$ cat src/rtl/div_unit.sv
// Multi-cycle signed divider (restoring shift-subtract, one quotient bit per cycle).
// Quotient ends in lo, remainder in hi; divide-by-zero reports div_zero instead of done.
module div_unit #(
    parameter int WIDTH = 32
) (
    input  logic             clk,
    input  logic             reset,
    input  logic             start,
    input  logic [WIDTH-1:0] a,
    input  logic [WIDTH-1:0] b,
    output logic [WIDTH-1:0] hi,
    output logic [WIDTH-1:0] lo,
    output logic             busy,
    output logic             done,
    output logic             div_zero
);

    localparam logic [1:0] IDLE = 2'd0;
    localparam logic [1:0] CALC = 2'd1;
    localparam logic [1:0] FIX  = 2'd2;

    localparam int CW = $clog2(WIDTH) + 1;

    logic [1:0]       state;
    logic [WIDTH-1:0] rem;
    logic [WIDTH-1:0] quo;
    logic [WIDTH-1:0] dvs;
    logic [CW-1:0]    cnt;
    logic             sign_q;
    logic             sign_r;

    logic [WIDTH-1:0] a_abs;
    logic [WIDTH-1:0] b_abs;
    logic [WIDTH:0]   shifted;
    logic [WIDTH:0]   trial;

    // quo starts as |a| and is shifted out into rem while quotient bits shift in.
    always_comb begin
        a_abs   = a[WIDTH-1] ? -a : a;
        b_abs   = b[WIDTH-1] ? -b : b;
        shifted = {rem, quo[WIDTH-1]};
        trial   = shifted - {1'b0, dvs};
    end

    always_ff @(posedge clk or posedge reset) begin
        if (reset) begin
            state    <= IDLE;
            rem      <= '0;
            quo      <= '0;
            dvs      <= '0;
            cnt      <= '0;
            sign_q   <= 1'b0;
            sign_r   <= 1'b0;
            hi       <= '0;
            lo       <= '0;
            busy     <= 1'b0;
            done     <= 1'b0;
            div_zero <= 1'b0;
        end else begin
            done     <= 1'b0;
            div_zero <= 1'b0;
            case (state)
                IDLE: begin
                    if (start) begin
                        if (b == '0) begin
                            div_zero <= 1'b1;
                        end else begin
                            quo    <= a_abs;
                            dvs    <= b_abs;
                            sign_q <= a[WIDTH-1] ^ b[WIDTH-1];
                            sign_r <= a[WIDTH-1];
                            rem    <= '0;
                            cnt    <= '0;
                            busy   <= 1'b1;
                            state  <= CALC;
                        end
                    end
                end
                CALC: begin
                    // A borrow out of the top bit means the trial subtraction went negative.
                    if (trial[WIDTH]) begin
                        rem <= shifted[WIDTH-1:0];
                    end else begin
                        rem <= trial[WIDTH-1:0];
                    end
                    quo <= {quo[WIDTH-2:0], ~trial[WIDTH]};
                    cnt <= cnt + CW'(1);
                    if (cnt == CW'(WIDTH - 1)) begin
                        state <= FIX;
                    end
                end
                FIX: begin
                    lo    <= sign_q ? -quo : quo;
                    hi    <= sign_r ? -rem : rem;
                    done  <= 1'b1;
                    busy  <= 1'b0;
                    state <= IDLE;
                end
                default: begin
                    state <= IDLE;
                    busy  <= 1'b0;
                end
            endcase
        end
    end

endmodule

$ cat config.mk
export PLATFORM = ihp-sg13g2
export DESIGN_NAME = div_unit
export DESIGN_NICKNAME = d
export VERILOG_FILES = /design/src/rtl/div_unit.sv
export SDC_FILE = /design/constraint.sdc
export NUM_CORES = 1
export LEC_CHECK = 0
export BUFFER_PORTS_ARGS = -buffer_cell sg13g2_buf_2
export CORE_UTILIZATION = 50
export DETAILED_ROUTE_END_ITERATION = 7
export PLACE_DENSITY = 0.71
export SYNTH_ARGS = -nofsm -noshare
export SYNTH_HDL_FRONTEND = slang
export SYNTH_SLANG_ARGS = --single-unit
$ cat constraint.sdc
create_clock -name clk -period 12.35 [get_ports clk]
set_input_delay 2.47 -clock clk [delete_from_list [all_inputs] [get_ports clk]]
set_output_delay 2.47 -clock clk [all_outputs]
set_load 0.005 [all_outputs]
# --- Word-level counts from Yosys, hierarchy flattened ---
# Cells that the tools add are included.
word_totals:
  register_bits: 173
  latchBits: 0
  mem_bits_rw: 0
  rom_bits: 0
  output_inout_bits: 67
  memories: 0
classes:
  addsub: 6
  mul: 0
  div: 0
  order_cmp: 0
  n_eq_ne: 6
  shift: 0
  muxes: 25
  bitwise: 4
  reduce_logical: 7
op_table:
  columns: ["operator", "count"]
  rows:
  - ["$mux W32", 9]
  - ["$neg A32 Y32", 4]
  - ["$pmux W32 S2", 2]
  - ["$sub A33 B32 Y33", 1]
  - ["$logic_not A32 Y1", 1]
  - ["$mux W6", 2]
  - ["$pmux W6 S2", 1]
  - ["$reduce_and A3 Y1", 4]
  - ["$add A6 B1 Y6 const B", 1]
  - ["$eq A6 B5 Y1 const B", 1]
  - ["$mux W1", 6]
  - ["$mux W2", 3]
  - ["$ne A2 B2 Y1 const B", 3]
  - ["$pmux W2 S2", 1]
  - ["$not A1 Y1", 3]
  - ["$eq A2 B1 Y1 const B", 1]
  - ["$eq A2 B2 Y1 const B", 1]
  - ["$logic_not A2 Y1", 1]
  - ["$pmux W1 S2", 1]
  - ["$reduce_bool A2 Y1", 1]
  - ["$xor A1 B1 Y1", 1]

# --- Logic depth before layout (Yosys ltp) ---
# Gate-level depths: netlist of the first run.
depth:
  ltp_word: 5
  depth_mapped: 17
  depth_no_buf: 12

# --- Least setup slack after synthesis of the first run ---
# No wires, ideal clock.
synth_path:
  path_type: "input to register"
  start: "in a[1]"
  end: "reg quo[30]"
  setup_time_ps: 125
  arrival_ps: 4149
  slack_ps: 8076
  stages: 14
  cell_sequence: "nor4_2 and4_1 buf_1 nand4_1 or4_1 buf_1 nor3_1 nor2b_1 nand3b_1 or2_1 or2_1 nand2_1 xor2_1 a21oi_1"
synth_between:
  elab_chain_len: 5
synth_rtl:
  columns: ["element", "line_no", "rtl"]
  rows:
  - ["start, declared", "9", "input logic [WIDTH-1:0] a,"]
  - ["$neg A32 Y32", "39", "a_abs = a[WIDTH-1] ? -a : a;"]
  - ["$mux W32", "39", null]
  - ["$mux W32", "65", "if (b == '0) begin"]
  - ["$mux W32", "64", "if (start) begin"]
  - ["$pmux W32 S2", "62", "case (state)"]
  - ["end signal, assigned", "68", "quo <= a_abs;"]
  - ["end signal, assigned", "86", "quo <= {quo[WIDTH-2:0], ~trial[WIDTH]};"]
  - ["end, declared", "26", "logic [WIDTH-1:0] quo;"]
# No other way between the ends. The select of a mux whose other input is x is not followed.
# A chain may end at the register's enable or synchronous reset.

# --- Worst setup path after layout of the first run ---
layout_path:
  start: "in b[0]"
  end: "reg dvs[4]"
layout_between:
  elab_chain_len: 3
  elab_cells_between_ends: 5
  classes_between: "1 x add/sub; 1 x mux; 1 x bitwise; 2 x reduce/logical"
layout_rtl:
  columns: ["element", "line_no", "rtl"]
  rows:
  - ["start, declared", "10", "input logic [WIDTH-1:0] b,"]
  - ["branches (longest 3 deep; another with $neg A32 Y32)", null, null]
  - ["end signal, assigned", "69", "dvs <= b_abs;"]
  - ["end, declared", "27", "logic [WIDTH-1:0] dvs;"]
# Parallel ways; which one is timed is not known.

==> results of run 1 <==
stage by stage:
| step | instances | utilization |
|---|---|---|
| floorplan | 1408 | - |
| global placement | 1545 | 0.534 |
| detailed placement | 1545 | 0.534 |
| CTS | 1607 | 0.573 |
| global route | 1607 | 0.573 |
| finish | 1607 | 0.573 |
area by class of cell:
cell class / count / area share
multi-input combinational: 1043 / 0.459
sequential: 173 / 0.365
timing repair buffer: 261 / 0.0921
clock buffer: 49 / 0.0649
inverter: 68 / 0.0160
clock inverter: 13 / 0.00305
placed cells by master (no fill, tap or decap), types with 12 or more instances in the layout:
| cell type | netlist | routed |
|---|---|---|
| a21oi_1 | 52 | 52 |
| a22oi_1 | 24 | 24 |
| a221oi_1 | 40 | 40 |
| buf_8 | 1 | 33 |
| xnor2_1 | 79 | 79 |
| nand3b_1 | 12 | 12 |
| nor3_1 | 26 | 26 |
| nand3_1 | 50 | 50 |
| nand2b_1 | 37 | 37 |
| a21o_1 | 13 | 13 |
| nor2b_1 | 35 | 35 |
| buf_1 | 83 | 128 |
| nand4_1 | 15 | 15 |
| xor2_1 | 81 | 81 |
| nand2_1 | 193 | 193 |
| dfrbpq_1 | 173 | 173 |
| inv_1 | 68 | 81 |
| or2_1 | 19 | 19 |
| buf_16 | 0 | 16 |
| buf_2 | 31 | 133 |
| o21ai_1 | 166 | 166 |
| or4_1 | 35 | 35 |
| and2_1 | 17 | 17 |
| nor2_1 | 99 | 99 |
metal layers:
layer / wire (microns) / vias to the layer above / track usage / part of all wire
Metal1: - / 5293 / - / -
Metal2: 20900 / 4715 / 0.241 / 0.49
Metal3: 20200 / 288 / 0.170 / 0.47
Metal4: 1430 / 0 / 0.000618 / 0.034
Metal5: 0 / - / 0 / 0
cells by family after synthesis:
| logic type | share of synthesized area |
|---|---|
| AND/OR/NAND/NOR | 0.254 |
| AO/OA/AOI/OAI | 0.146 |
| buffers and inverters | 0.0686 |
| flip-flops | 0.413 |
| XOR/XNOR | 0.113 |
| multiplexers | 0.00531 |
sequential cells by signal, summed over array words and instances (netlist names):
signal    cells
hi           32
sign_q        1
busy          1
div_zero      1
done          1
sign_r        1
cnt           6
quo          32
dvs          32
lo           32
state         2
rem          32
path summary, 6_finish.rpt:
path                                 to  cells past startpoint   start  slack, ns
worst max-delay path             dvs[4]                     18    b[0]       7.14
min in group asynchronous       quo[11]                      2   reset       2.47
worst max register to register  rem[18]                     15  rem[1]       8.94
worst min register to register    hi[8]                      2   hi[8]       0.28
worst min-delay path              hi[8]                      2   hi[8]       0.28
max in group asynchronous       rem[15]                      6   reset       8.83
synthesized netlist by cell type:
library cell | number | area [sq um]
dfrbpq_1 | 173 | 8480
mux2_1 | 6 | 109
nor3_2 | 5 | 81.6
xnor2_1 | 79 | 1150
nand2_1 | 193 | 1400
a21oi_2 | 1 | 14.5
and3_1 | 6 | 76.2
xor2_1 | 81 | 1180
nand4_1 | 15 | 163
nand2b_2 | 1 | 14.5
nand3_1 | 50 | 454
buf_2 | 31 | 281
nor3_1 | 26 | 236
nor2b_2 | 1 | 12.7
nor4_2 | 4 | 87.1
and2_1 | 17 | 154
buf_8 | 1 | 23.6
nor2b_1 | 35 | 318
a21oi_1 | 52 | 472
a221oi_1 | 40 | 581
inv_1 | 68 | 370
nand2b_1 | 37 | 336
and4_1 | 5 | 72.6
buf_4 | 9 | 131
or3_1 | 10 | 127
nor4_1 | 10 | 109
nand3b_1 | 12 | 152
nor2_1 | 99 | 719
buf_1 | 83 | 602
a21o_1 | 13 | 165
or2_1 | 19 | 172
a22oi_1 | 24 | 260
o21ai_1 | 166 | 1510
or4_1 | 35 | 508
nand2_2 | 1 | 10.9
worst max-delay path, cell delays in order:
cell	delay (ns)
buf_2	0.10
or4_1	0.26
nor4_2	0.13
nand2b_1	0.13
nor3_1	0.18
nand2b_2	0.10
nor3_2	0.20
nand4_1	0.34
or3_1	0.27
nand2_1	0.14
buf_1	0.18
buf_1	0.17
buf_1	0.15
buf_1	0.16
buf_1	0.18
buf_1	0.17
nand2_1	0.08
o21ai_1	0.05
power breakdown:
part / switching (W) / total, W / internal [W]
clock network: 0.000189 / 0.000577 / 0.000387
logic: 0.000630 / 0.00113 / 0.000498
registers: 0.000165 / 0.00123 / 0.00107
total: 0.000984 / 0.00294 / 0.00195
==> out/metrics.json, run 1 <==
{
  "status": "complete, but fails checks",
  "failed_checks": "fanout limit",
  "grt_start_max_net_pins": 17,
  "p_leak_nw": 1210,
  "finalWorstSetupSlack_ns": 7.14,
  "grt_pass1_wl_microns": 68000,
  "drv_cap": 0,
  "syn_avg_cell_area_sq_um": 14.6,
  "pre_cts_setup_slack_ns": 6.80,
  "place_congestion": 0.497,
  "final_routed_drc_violation_total": 0,
  "timing_worst_setup_path_type": "in -> reg",
  "floorplan.initialDensity": 0.507,
  "post-route-period-util": 0.422,
  "unrepaired_setup_endpoints_after_global_routing": "no",
  "seq_area_sq_um": 8480,
  "number_of_register_bits_inferred_by_synthesis": 173,
  "route.detailed.vias_per_inst": 6.41,
  "placeableCoreArea_sq_um": 40500,
  "cp_data_arrival_time_ns": 5.46,
  "route.vias.total": 10300,
  "cts-root-to-sink-buffers": 3,
  "drv_slew": 0,
  "first_global_vias": 10500,
  "setup_total_negative_slack_ns": 0,
  "power.ir.vdd_worst_v": 0.00165,
  "skew_ns": 0.00945,
  "cts_num_sinks": 173,
  "max_freq_mhz": 192,
  "floorplan.tapcells": 0,
  "finalWirelength_microns": 42600,
  "die_height_microns": 238,
  "cts-htree-levels": 5,
  "io-pin-count": 134,
  "post_cts_clock_slew_at_the_launch_and_capture_registers_of_the_worst_setup_and_hold_paths_ns": 0.03,
  "antenna_found_initial": 0,
  "synth.lib_cells_used.distinct": 35,
  "finalSetupViolations": 0,
  "fanout_violations": 1,
  "synthesis.area_sq_um": 20500,
  "cts_tree": "done",
  "flow.area_growth_from_synthesis_pct": 13.0,
  "drt_pass1_iterations": 5,
  "route.antenna.remaining_nets": 0,
  "crit_required_ns": 12.60,
  "fp.dieW_microns": 238,
  "drive_above_1_share": 0.121,
  "cts_hold_buf": 0,
  "critical_path.startpoint_type": "primary input",
  "place.detailed.hpwl_microns": 33800,
  "hold_path.class": "reg -> reg",
  "power_density_nw_per_um2": 127,
  "design_area_sq_um": 23200,
  "yosysWarnings": 1,
  "worst-slew-pin-transition_ns": 0.790,
  "insertedDiodeCount": 0,
  "post_cts_resize_count": 0,
  "port-buffer-count": 133,
  "area_of_the_multi_input_gates_sq_um": 10600,
  "avgRoutedWirePerCell_microns": 26.5,
  "die_area_sq_um": 56400,
  "worst_setup_ep_type": "flip-flop",
  "post_dp_cell_area_sq_um": 21600,
  "grt.overflow.total": 0,
  "period_minus_slack_ns": 5.21,
  "net_total_in_the_final_layout": 1663,
  "fp-row-count": 53,
  "p_total_w": 0.00294,
  "root_buffer": "buf_8",
  "seq_area_frac_synth": 0.413,
  "clk-insertion-delay-late_ns": 0.38,
  "slew_headroom": 0.685,
  "crit_path_max_fanout": 8,
  "grtUsageTotal": 0.101,
  "postCtsSetupBuffers": 0,
  "fillCellCount": 2237,
  "dr.first_iter.drc_count": 722,
  "synthesis.instances": 1408,
  "timing.hold.ws_ns": 0.279,
  "timing.final.hold_violations": 0,
  "tritoncts.num_buffers": 49,
  "synth.net_count": 1475
}
Note: power is estimated with default switching activity, not from simulation.
==> run 2, diff against run 1 <==
- PLACE_DENSITY: 0.71 -> 0.73
- clock period: 12.35 -> 4.7 ns (I/O delays scaled with it)
==> run 2 against run 1 <==
Effect of this change:
- the flow still finishes with violations (fanout limit)
- sequential cell count stayed put
- final cell count hardly changed
- register-to-register slack worse by 7.1 ns
- global-route usage is 0.29 points lower
- total power grew to 2.6 times the previous value
- worst hold slack worse by 0.0019 ns
- clock skew is 0.024 ns higher
- critical path depth is 3 lower
- utilization hardly changed
- sequential share of layout area hardly changed
- wire length is 1.4% lower
- critical path type unchanged
- largest power group unchanged
==> out/metrics.json, run 2 (same netlist as run 1, synthesis figures left out) <==
{
  "dr.first_iter.drc_count": {"value": 581, "change": "was 722"},
  "power.ir.vdd_worst": {"value": 0.00621, "unit": "V", "change": "was 0.00165 V"},
  "route.vias.total": {"value": 10200, "change": "was 10.3k"},
  "fanout_violations": {"value": 1, "change": "unchanged"},
  "crit_required": {"value": 4.94, "unit": "ns", "change": "was 12.60 ns"},
  "worst-slew-pin-transition": {"value": 0.442, "unit": "ns", "change": "was 0.790 ns"},
  "post_cts_resize_count": {"value": 0, "change": "unchanged"},
  "grtUsageTotal": {"value": 0.0982, "change": "was 0.101"},
  "crit_path_max_fanout": {"value": 8, "change": "unchanged"},
  "floorplan.tapcells": {"value": 0, "change": "unchanged"},
  "period_minus_slack_ns": 3.20,
  "layout_common_cells": {"value": "193 x nand2_1, 173 x dfrbpq_1, 166 x o21ai_1", "change": "unchanged"},
  "final_routed_drc_violation_total": {"value": 0, "change": "unchanged"},
  "p_seq_frac": {"value": 0.420, "change": "was 0.419"},
  "status": {"value": "complete, but fails checks", "change": "unchanged"},
  "drt_pass1_iterations": {"value": 4, "change": "was 5"},
  "switching_power": {"value": 0.00257, "unit": "W", "change": "was 0.000984 W"},
  "cts-htree-levels": {"value": 5, "change": "unchanged"},
  "clock_power_share": {"value": 0.195, "change": "was 0.196"},
  "place_congestion": {"value": 0.506, "change": "was 0.497"},
  "hold_path.class": {"value": "reg -> reg", "change": "unchanged"},
  "slew_headroom": {"value": 0.824, "change": "was 0.685"},
  "drive_above_1_share": {"value": 0.121, "change": "about the same"},
  "insertedDiodeCount": {"value": 0, "change": "unchanged"},
  "cts-root-to-sink-buffers": {"value": 3, "change": "unchanged"},
  "reg2reg_depth": {"value": 15, "change": "unchanged"},
  "route.antenna.remaining_nets": {"value": 0, "change": "unchanged"},
  "setup_total_negative_slack": {"value": 0, "unit": "ns", "change": "unchanged"},
  "grt_start_max_net_pins": {"value": 17, "change": "unchanged"},
  "metal2_length": {"value": 21300, "unit": "microns", "change": "was 20900 microns"},
  "first_global_vias": {"value": 10100, "change": "was 10.5k"},
  "dr_wl_metal4": {"value": 1690, "unit": "microns", "change": "was 1430 microns"},
  "flow.area_growth_from_synthesis": {"value": 13.0, "unit": "%", "change": "about the same"},
  "min_from": {"value": "hi[9]", "change": "was hi[8]"},
  "timing.final.hold_violations": {"value": 0, "change": "unchanged"},
  "tritoncts.num_buffers": {"value": 49, "change": "unchanged"},
  "grt.overflow.total": {"value": 0, "change": "unchanged"},
  "cts_num_sinks": {"value": 173, "change": "unchanged"},
  "finalSetupViolations": {"value": 0, "change": "unchanged"},
  "p_leak": {"value": 1220, "unit": "nW", "change": "was 1210 nW"},
  "post_dp_cell_area": {"value": 21600, "unit": "sq um", "change": "about the same"},
  "design_area": {"value": 23200, "unit": "sq um", "change": "about the same"},
  "placeableCoreArea": {"value": 40500, "unit": "sq um", "change": "unchanged"},
  "combPwrFrac": {"value": 0.385, "change": "was 0.384"},
  "grt_pass1_wl": {"value": 65600, "unit": "microns", "change": "was 68000 microns"},
  "post_cts_clock_slew_at_the_launch_and_capture_registers_of_the_worst_setup_and_hold_paths": {"value": 0.03, "unit": "ns", "change": "about the same"},
  "finalWirelength": {"value": 42000, "unit": "microns", "change": "was 42600 microns"},
  "power_density": {"value": 332, "unit": "nW/um^2", "change": "was 127 nW/um^2"},
  "floorplan.initialDensity": {"value": 0.507, "change": "unchanged"},
  "switching_share": {"value": 0.333, "change": "was 0.335"},
  "worst_setup_ep_type": {"value": "flip-flop", "change": "unchanged"},
  "fp.dieW": {"value": 238, "unit": "microns", "change": "unchanged"},
  "port-buffer-count": {"value": 133, "change": "unchanged"},
  "critical_path.startpoint_type": {"value": "primary input", "change": "unchanged"},
  "net_total_in_the_final_layout": {"value": 1662, "change": "was 1663"},
  "timing_worst_setup_path_type": {"value": "in -> reg", "change": "unchanged"},
  "unrepaired_setup_endpoints_after_global_routing": {"value": "no", "change": "unchanged"},
  "io-pin-count": {"value": 134, "change": "unchanged"},
  "regToRegEndpoint": {"value": "rem[15]", "change": "was rem[18]"},
  "die_area": {"value": 56400, "unit": "sq um", "change": "unchanged"},
  "skew": {"value": 0.0334, "unit": "ns", "change": "was 0.00945 ns"},
  "drv_cap": {"value": 0, "change": "unchanged"},
  "place.detailed.hpwl": {"value": 33300, "unit": "microns", "change": "was 33800 microns"},
  "antenna_found_initial": {"value": 0, "change": "unchanged"},
  "route.detailed.vias_per_inst": {"value": 6.35, "change": "was 6.41"},
  "layout.cells.most_common": {"value": "nand2_1", "change": "unchanged"},
  "metal3WireLength": {"value": 19000, "unit": "microns", "change": "was 20200 microns"},
  "die_height": {"value": 238, "unit": "microns", "change": "unchanged"},
  "avgRoutedWirePerCell": {"value": 26.1, "unit": "microns", "change": "was 26.5 microns"},
  "hold_crit_endpoint": {"value": "hi[9]", "change": "was hi[8]"},
  "cp_data_arrival_time": {"value": 3.44, "unit": "ns", "change": "was 5.46 ns"},
  "max_freq_mhz": 312,
  "postCtsSetupBuffers": {"value": 0, "change": "unchanged"},
  "min_delay_path_depth": {"value": 2, "change": "unchanged"},
  "failed_checks": {"value": "fanout limit", "change": "unchanged"},
  "fp-row-count": {"value": 53, "change": "unchanged"},
  "cell_internal_pwr": {"value": 0.00514, "unit": "W", "change": "was 0.00195 W"},
  "drv_slew": {"value": 0, "change": "unchanged"},
  "regToRegStartpoint": {"value": "rem[1]", "change": "unchanged"},
  "cts_tree": {"value": "done", "change": "unchanged"},
  "setup.reg_to_reg.worst_slack": {"value": 1.83, "unit": "ns", "change": "was 8.94 ns"},
  "post-route-period-util": 0.681,
  "root_buffer": {"value": "buf_8", "change": "unchanged"},
  "cts_hold_buf": {"value": 0, "change": "unchanged"},
  "clk-insertion-delay-late": {"value": 0.39, "unit": "ns", "change": "was 0.38 ns"}
}
[run 2: cell types whose count changed in the layout (fill, tap and decap cells not counted), sizes merged]
cell  before  now
buf      310  309
[run 2: through the flow]
step / worst slack (ns) / hold WS [ns] / utilization / instances / power (W)
after detailed placement: 1.14 / 0.275 / 0.534 / 1544 / 0.00617
after floorplan: 0.612 / 0.261 / - / 1408 / 0.00549
after global routing: 1.17 / 0.297 / 0.573 / 1606 / 0.00820
final: 1.50 / 0.277 / 0.573 / 1606 / 0.00770
after CTS: 1.54 / 0.283 / 0.573 / 1606 / 0.00769
after global placement: 1.27 / 0.268 / 0.534 / 1544 / 0.00608
[run 2: routing by layer]
layer / track usage / share of wire
Metal2: 0.238 / 0.51
Metal3: 0.160 / 0.45
Metal4: 0.00325 / 0.040
Metal5: 0 / 0
[run 2: critical path: stages]
cell,delay (ns)
buf_2,0.10
or4_1,0.26
nor4_2,0.13
nand2b_1,0.12
nor3_1,0.16
nand2b_2,0.10
nor3_2,0.18
nand4_1,0.29
or3_1,0.28
nand2_1,0.19
buf_1,0.19
buf_1,0.17
buf_1,0.19
nand2_1,0.09
o21ai_1,0.04
[run 2: how the worst max path moves through the flow]
stage / to / slack [ns] / cells past startpoint / startpoint
finish: dvs[22] / 1.50 / 15 / b[0]
floorplan: busy / 0.61 / 1 / reset
detailed placement: dvs[22] / 1.14 / 15 / b[0]
global placement: dvs[22] / 1.27 / 15 / b[0]
CTS: dvs[22] / 1.54 / 15 / b[0]
global route: dvs[22] / 1.17 / 15 / b[0]
[run 2: power by group through the flow]
stage	Combinational [W]	Sequential, W	Clock (W)
floorplan	0.00250	0.00299	0
global placement	0.00285	0.00323	0
detailed placement	0.00293	0.00325	0
CTS	0.00295	0.00323	0.00152
finish	0.00297	0.00323	0.00150
global route	0.00332	0.00329	0.00159
[run 2: final cells by class]
class | count | area [sq um]
inverter | 68 | 370
multi-input combinational | 1043 | 10600
clock inverter | 13 | 70.8
timing repair buffer | 260 | 2130
fill | 2203 | 17300
sequential | 173 | 8480
clock buffer | 49 | 1500
==> run 3, diff against run 2 <==
- PLACE_DENSITY: 0.73 -> 0.71
- clock period: 4.7 -> 3.3 ns (I/O delays scaled with it)
==> run 3 against run 2 <==
Effect of this change:
- the run still ends with fanout limit unresolved
- combinational power grew 44%
- total power grew 43%
- clock skew shrank 0.018 ns
- critical path depth is the same
- non-clock buffer count grew 10
- highest routed layer unchanged
==> out/metrics.json, run 3 (same netlist as run 1, synthesis figures left out) <==
{
  "status": {"value": "complete, but fails checks", "change": "unchanged"},
  "failed_checks": {"value": "fanout limit", "change": "unchanged"},
  "layout_common_cells": {"value": "193 x nand2_1, 173 x dfrbpq_1, 166 x o21ai_1", "change": "unchanged"},
  "grt.overflow.total": {"value": 0, "change": "unchanged"},
  "timing.final.hold_violations": {"value": 0, "change": "unchanged"},
  "combPwrFrac": {"value": 0.387, "change": "was 0.385"},
  "min_delay_path_depth": {"value": 2, "change": "unchanged"},
  "finalSetupViolations": {"value": 0, "change": "unchanged"},
  "finalWorstSetupSlack": {"value": 0.497, "unit": "ns", "change": "was 1.50 ns"},
  "max_freq_mhz": 357,
  "regToRegStartpoint": {"value": "rem[3]", "change": "was rem[1]"},
  "port-buffer-count": {"value": 133, "change": "unchanged"},
  "timing_worst_setup_path_type": {"value": "in -> reg", "change": "unchanged"},
  "cp_data_arrival_time": {"value": 3.05, "unit": "ns", "change": "was 3.44 ns"},
  "cts_hold_buf": {"value": 0, "change": "unchanged"},
  "period_minus_slack_ns": 2.80,
  "setup_total_negative_slack": {"value": 0, "unit": "ns", "change": "unchanged"},
  "antenna_found_initial": {"value": 0, "change": "unchanged"},
  "clock_power_share": {"value": 0.196, "change": "was 0.195"},
  "fp.dieW": {"value": 238, "unit": "microns", "change": "unchanged"},
  "regToRegEndpoint": {"value": "rem[24]", "change": "was rem[15]"},
  "crit_family": {"value": "simple AND/OR/NAND/NOR gates", "change": "unchanged"},
  "place_inst": {"value": 1554, "change": "was 1544"},
  "route.detailed.vias_per_inst": {"value": 6.36, "change": "was 6.35"},
  "cts_num_sinks": {"value": 173, "change": "unchanged"},
  "root_buffer": {"value": "buf_8", "change": "unchanged"},
  "drt_pass1_iterations": {"value": 5, "change": "was 4"},
  "timing.critical_path.mode_cell": {"value": "buf_2", "change": "was buf_1"},
  "power.ir.vdd_worst": {"value": 0.00769, "unit": "V", "change": "was 0.00621 V"},
  "net_total_in_the_final_layout": {"value": 1672, "change": "was 1662"},
  "reg2reg_depth": {"value": 16, "change": "was 15"},
  "grt_pass1_wl": {"value": 67000, "unit": "microns", "change": "was 65600 microns"},
  "switching_power": {"value": 0.00370, "unit": "W", "change": "was 0.00257 W"},
  "setup.reg_to_reg.worst_slack": {"value": 0.50, "unit": "ns", "change": "was 1.83 ns"},
  "timing.hold.ws": {"value": 0.277, "unit": "ns", "change": "about the same"},
  "first_global_vias": {"value": 10300, "change": "was 10.1k"},
  "skew": {"value": 0.0151, "unit": "ns", "change": "was 0.0334 ns"},
  "post_cts_resize_count": {"value": 0, "change": "unchanged"},
  "grtUsageTotal": {"value": 0.101, "change": "was 0.0982"},
  "floorplan.initialDensity": {"value": 0.507, "change": "unchanged"},
  "placeableCoreArea": {"value": 40500, "unit": "sq um", "change": "unchanged"},
  "postCtsSetupBuffers": {"value": 0, "change": "unchanged"},
  "slew_headroom": {"value": 0.863, "change": "was 0.824"},
  "fp-row-count": {"value": 53, "change": "unchanged"},
  "unrepaired_setup_endpoints_after_global_routing": {"value": "no", "change": "unchanged"},
  "tritoncts.num_buffers": {"value": 49, "change": "unchanged"},
  "p_leak": {"value": 1200, "unit": "nW", "change": "was 1220 nW"},
  "fanout_violations": {"value": 1, "change": "unchanged"},
  "die_height": {"value": 238, "unit": "microns", "change": "unchanged"},
  "cell_internal_pwr": {"value": 0.00734, "unit": "W", "change": "was 0.00514 W"},
  "place_congestion": {"value": 0.495, "change": "was 0.506"},
  "insertedDiodeCount": {"value": 0, "change": "unchanged"},
  "io-pin-count": {"value": 134, "change": "unchanged"},
  "p_total": {"value": 0.0110, "unit": "W", "change": "was 0.00770 W"},
  "power_density": {"value": 474, "unit": "nW/um^2", "change": "was 332 nW/um^2"},
  "cts_tree": {"value": "done", "change": "unchanged"},
  "drv_slew": {"value": 0, "change": "unchanged"},
  "slowest_delay": {"value": 0.29, "unit": "ns", "change": "about the same"},
  "die_area": {"value": 56400, "unit": "sq um", "change": "unchanged"},
  "worst_path_buf_inv": {"value": 4, "change": "unchanged"},
  "worstPathCellList": {"value": "buf_2, or4_1, nor4_2, nand2b_1, nor3_1, nand2b_2, nor3_2, nand4_1, or3_1, a21oi_2, buf_8, buf_2, buf_1, a22oi_1, nand3_1", "change": "was buf_2, or4_1, nor4_2, nand2b_1, nor3_1, nand2b_2, nor3_2, nand4_1, or3_1, nand2_1, buf_1, buf_1, buf_1, nand2_1, o21ai_1"},
  "final_routed_drc_violation_total": {"value": 0, "change": "unchanged"},
  "critical_path_cell_count": {"value": 15, "change": "unchanged"},
  "route.antenna.remaining_nets": {"value": 0, "change": "unchanged"},
  "drive_above_1_share": {"value": 0.126, "change": "was 0.121"},
  "worst-slew-pin-transition": {"value": 0.345, "unit": "ns", "change": "was 0.442 ns"},
  "drv_cap": {"value": 0, "change": "unchanged"},
  "crit_path_max_fanout": {"value": 8, "change": "unchanged"},
  "layout.cells.most_common": {"value": "nand2_1", "change": "unchanged"},
  "layoutNonFillerInstCount": {"value": 1616, "change": "was 1606"},
  "pre_cts_setup_slack": {"value": 0.183, "unit": "ns", "change": "was 1.14 ns"},
  "switching_share": {"value": 0.335, "change": "was 0.333"},
  "crit_required": {"value": 3.55, "unit": "ns", "change": "was 4.94 ns"},
  "floorplan.tapcells": {"value": 0, "change": "unchanged"},
  "hold_path.class": {"value": "reg -> reg", "change": "unchanged"},
  "critical-path-slowest-cell": {"value": "nand4_1", "change": "unchanged"},
  "dr.first_iter.drc_count": {"value": 630, "change": "was 581"},
  "cts-htree-levels": {"value": 5, "change": "unchanged"},
  "worstSetupStartpoint": {"value": "b[0]", "change": "unchanged"},
  "cts-root-to-sink-buffers": {"value": 3, "change": "unchanged"},
  "finalWirelength": {"value": 43400, "unit": "microns", "change": "was 42000 microns"},
  "avgRoutedWirePerCell": {"value": 26.9, "unit": "microns", "change": "was 26.1 microns"},
  "post_cts_clock_slew_at_the_launch_and_capture_registers_of_the_worst_setup_and_hold_paths": {"value": 0.03, "unit": "ns", "change": "about the same"},
  "worst_setup_ep_type": {"value": "flip-flop", "change": "unchanged"},
  "clk-insertion-delay-late": {"value": 0.38, "unit": "ns", "change": "was 0.39 ns"},
  "critical_path.startpoint_type": {"value": "primary input", "change": "unchanged"},
  "route.vias.total": {"value": 10300, "change": "was 10.2k"},
  "place.detailed.hpwl": {"value": 34300, "unit": "microns", "change": "was 33300 microns"},
  "p_seq_frac": {"value": 0.417, "change": "was 0.420"},
  "grt_start_max_net_pins": {"value": 17, "change": "unchanged"},
  "post-route-period-util": 0.849,
  "crit_end": {"value": "rem[28]", "change": "was dvs[22]"},
  "flow.area_growth_from_synthesis": {"value": 13.6, "unit": "%", "change": "was 13.0%"}
}
run 3: worst min path at each step:
stage / to / slack (ns) / startpoint
6_report: lo[19] / 0.28 / lo[19]
3_3_place_gp: lo[19] / 0.27 / lo[19]
2_1_floorplan: state[1] / 0.26 / cnt[5]
5_1_grt: hi[4] / 0.29 / hi[4]
3_5_place_dp: hi[11] / 0.27 / hi[11]
4_1_cts: hi[11] / 0.28 / hi[11]
run 3: final cells by class:
cell class	count	area (sq um)
inverters	68	372
repair buffers	270	2250
clock inverters	13	70.8
multi-input cells	1043	10600
clock buffers	49	1500
fillers	2273	17200
flip-flops and latches	173	8480
run 3: per-stage QoR:
step | cell area (sq um) | util
2_1_floorplan | 20500 | -
4_1_cts | 23300 | 0.576
5_1_grt | 23300 | 0.576
3_5_place_dp | 21700 | 0.537
6_report | 23300 | 0.576
3_3_place_gp | 21700 | 0.537
run 3: routing by layer:
metal | global-route usage | part of all wire | vias to the layer above | routed length, microns
Metal5 | 0 | 0 | - | 0
Metal4 | 0.00332 | 0.039 | 0 | 1700
Metal1 | - | - | 5301 | -
Metal2 | 0.236 | 0.50 | 4697 | 21500
Metal3 | 0.170 | 0.46 | 282 | 20200
run 3: worst register-to-register path: stages, from the launching register on:
cell      delay, ns
dfrbpq_1       0.21
buf_1          0.14
nor2b_1        0.10
a221oi_1       0.19
nand3b_1       0.13
and2_1         0.13
a21oi_1        0.12
a21oi_1        0.23
a21oi_1        0.10
nor3_1         0.20
a221oi_1       0.08
nor4_1         0.19
buf_1          0.21
buf_1          0.22
buf_1          0.19
or4_1          0.12
nand4_1        0.09
run 3: power by group through the flow:
stage	Sequential, W	Combinational (W)	Clock [W]
after floorplan	0.00424	0.00356	0
after global placement	0.00461	0.00411	0
after detailed placement	0.00462	0.00423	0
after CTS	0.00460	0.00425	0.00218
after global routing	0.00469	0.00476	0.00228
final	0.00461	0.00428	0.00216
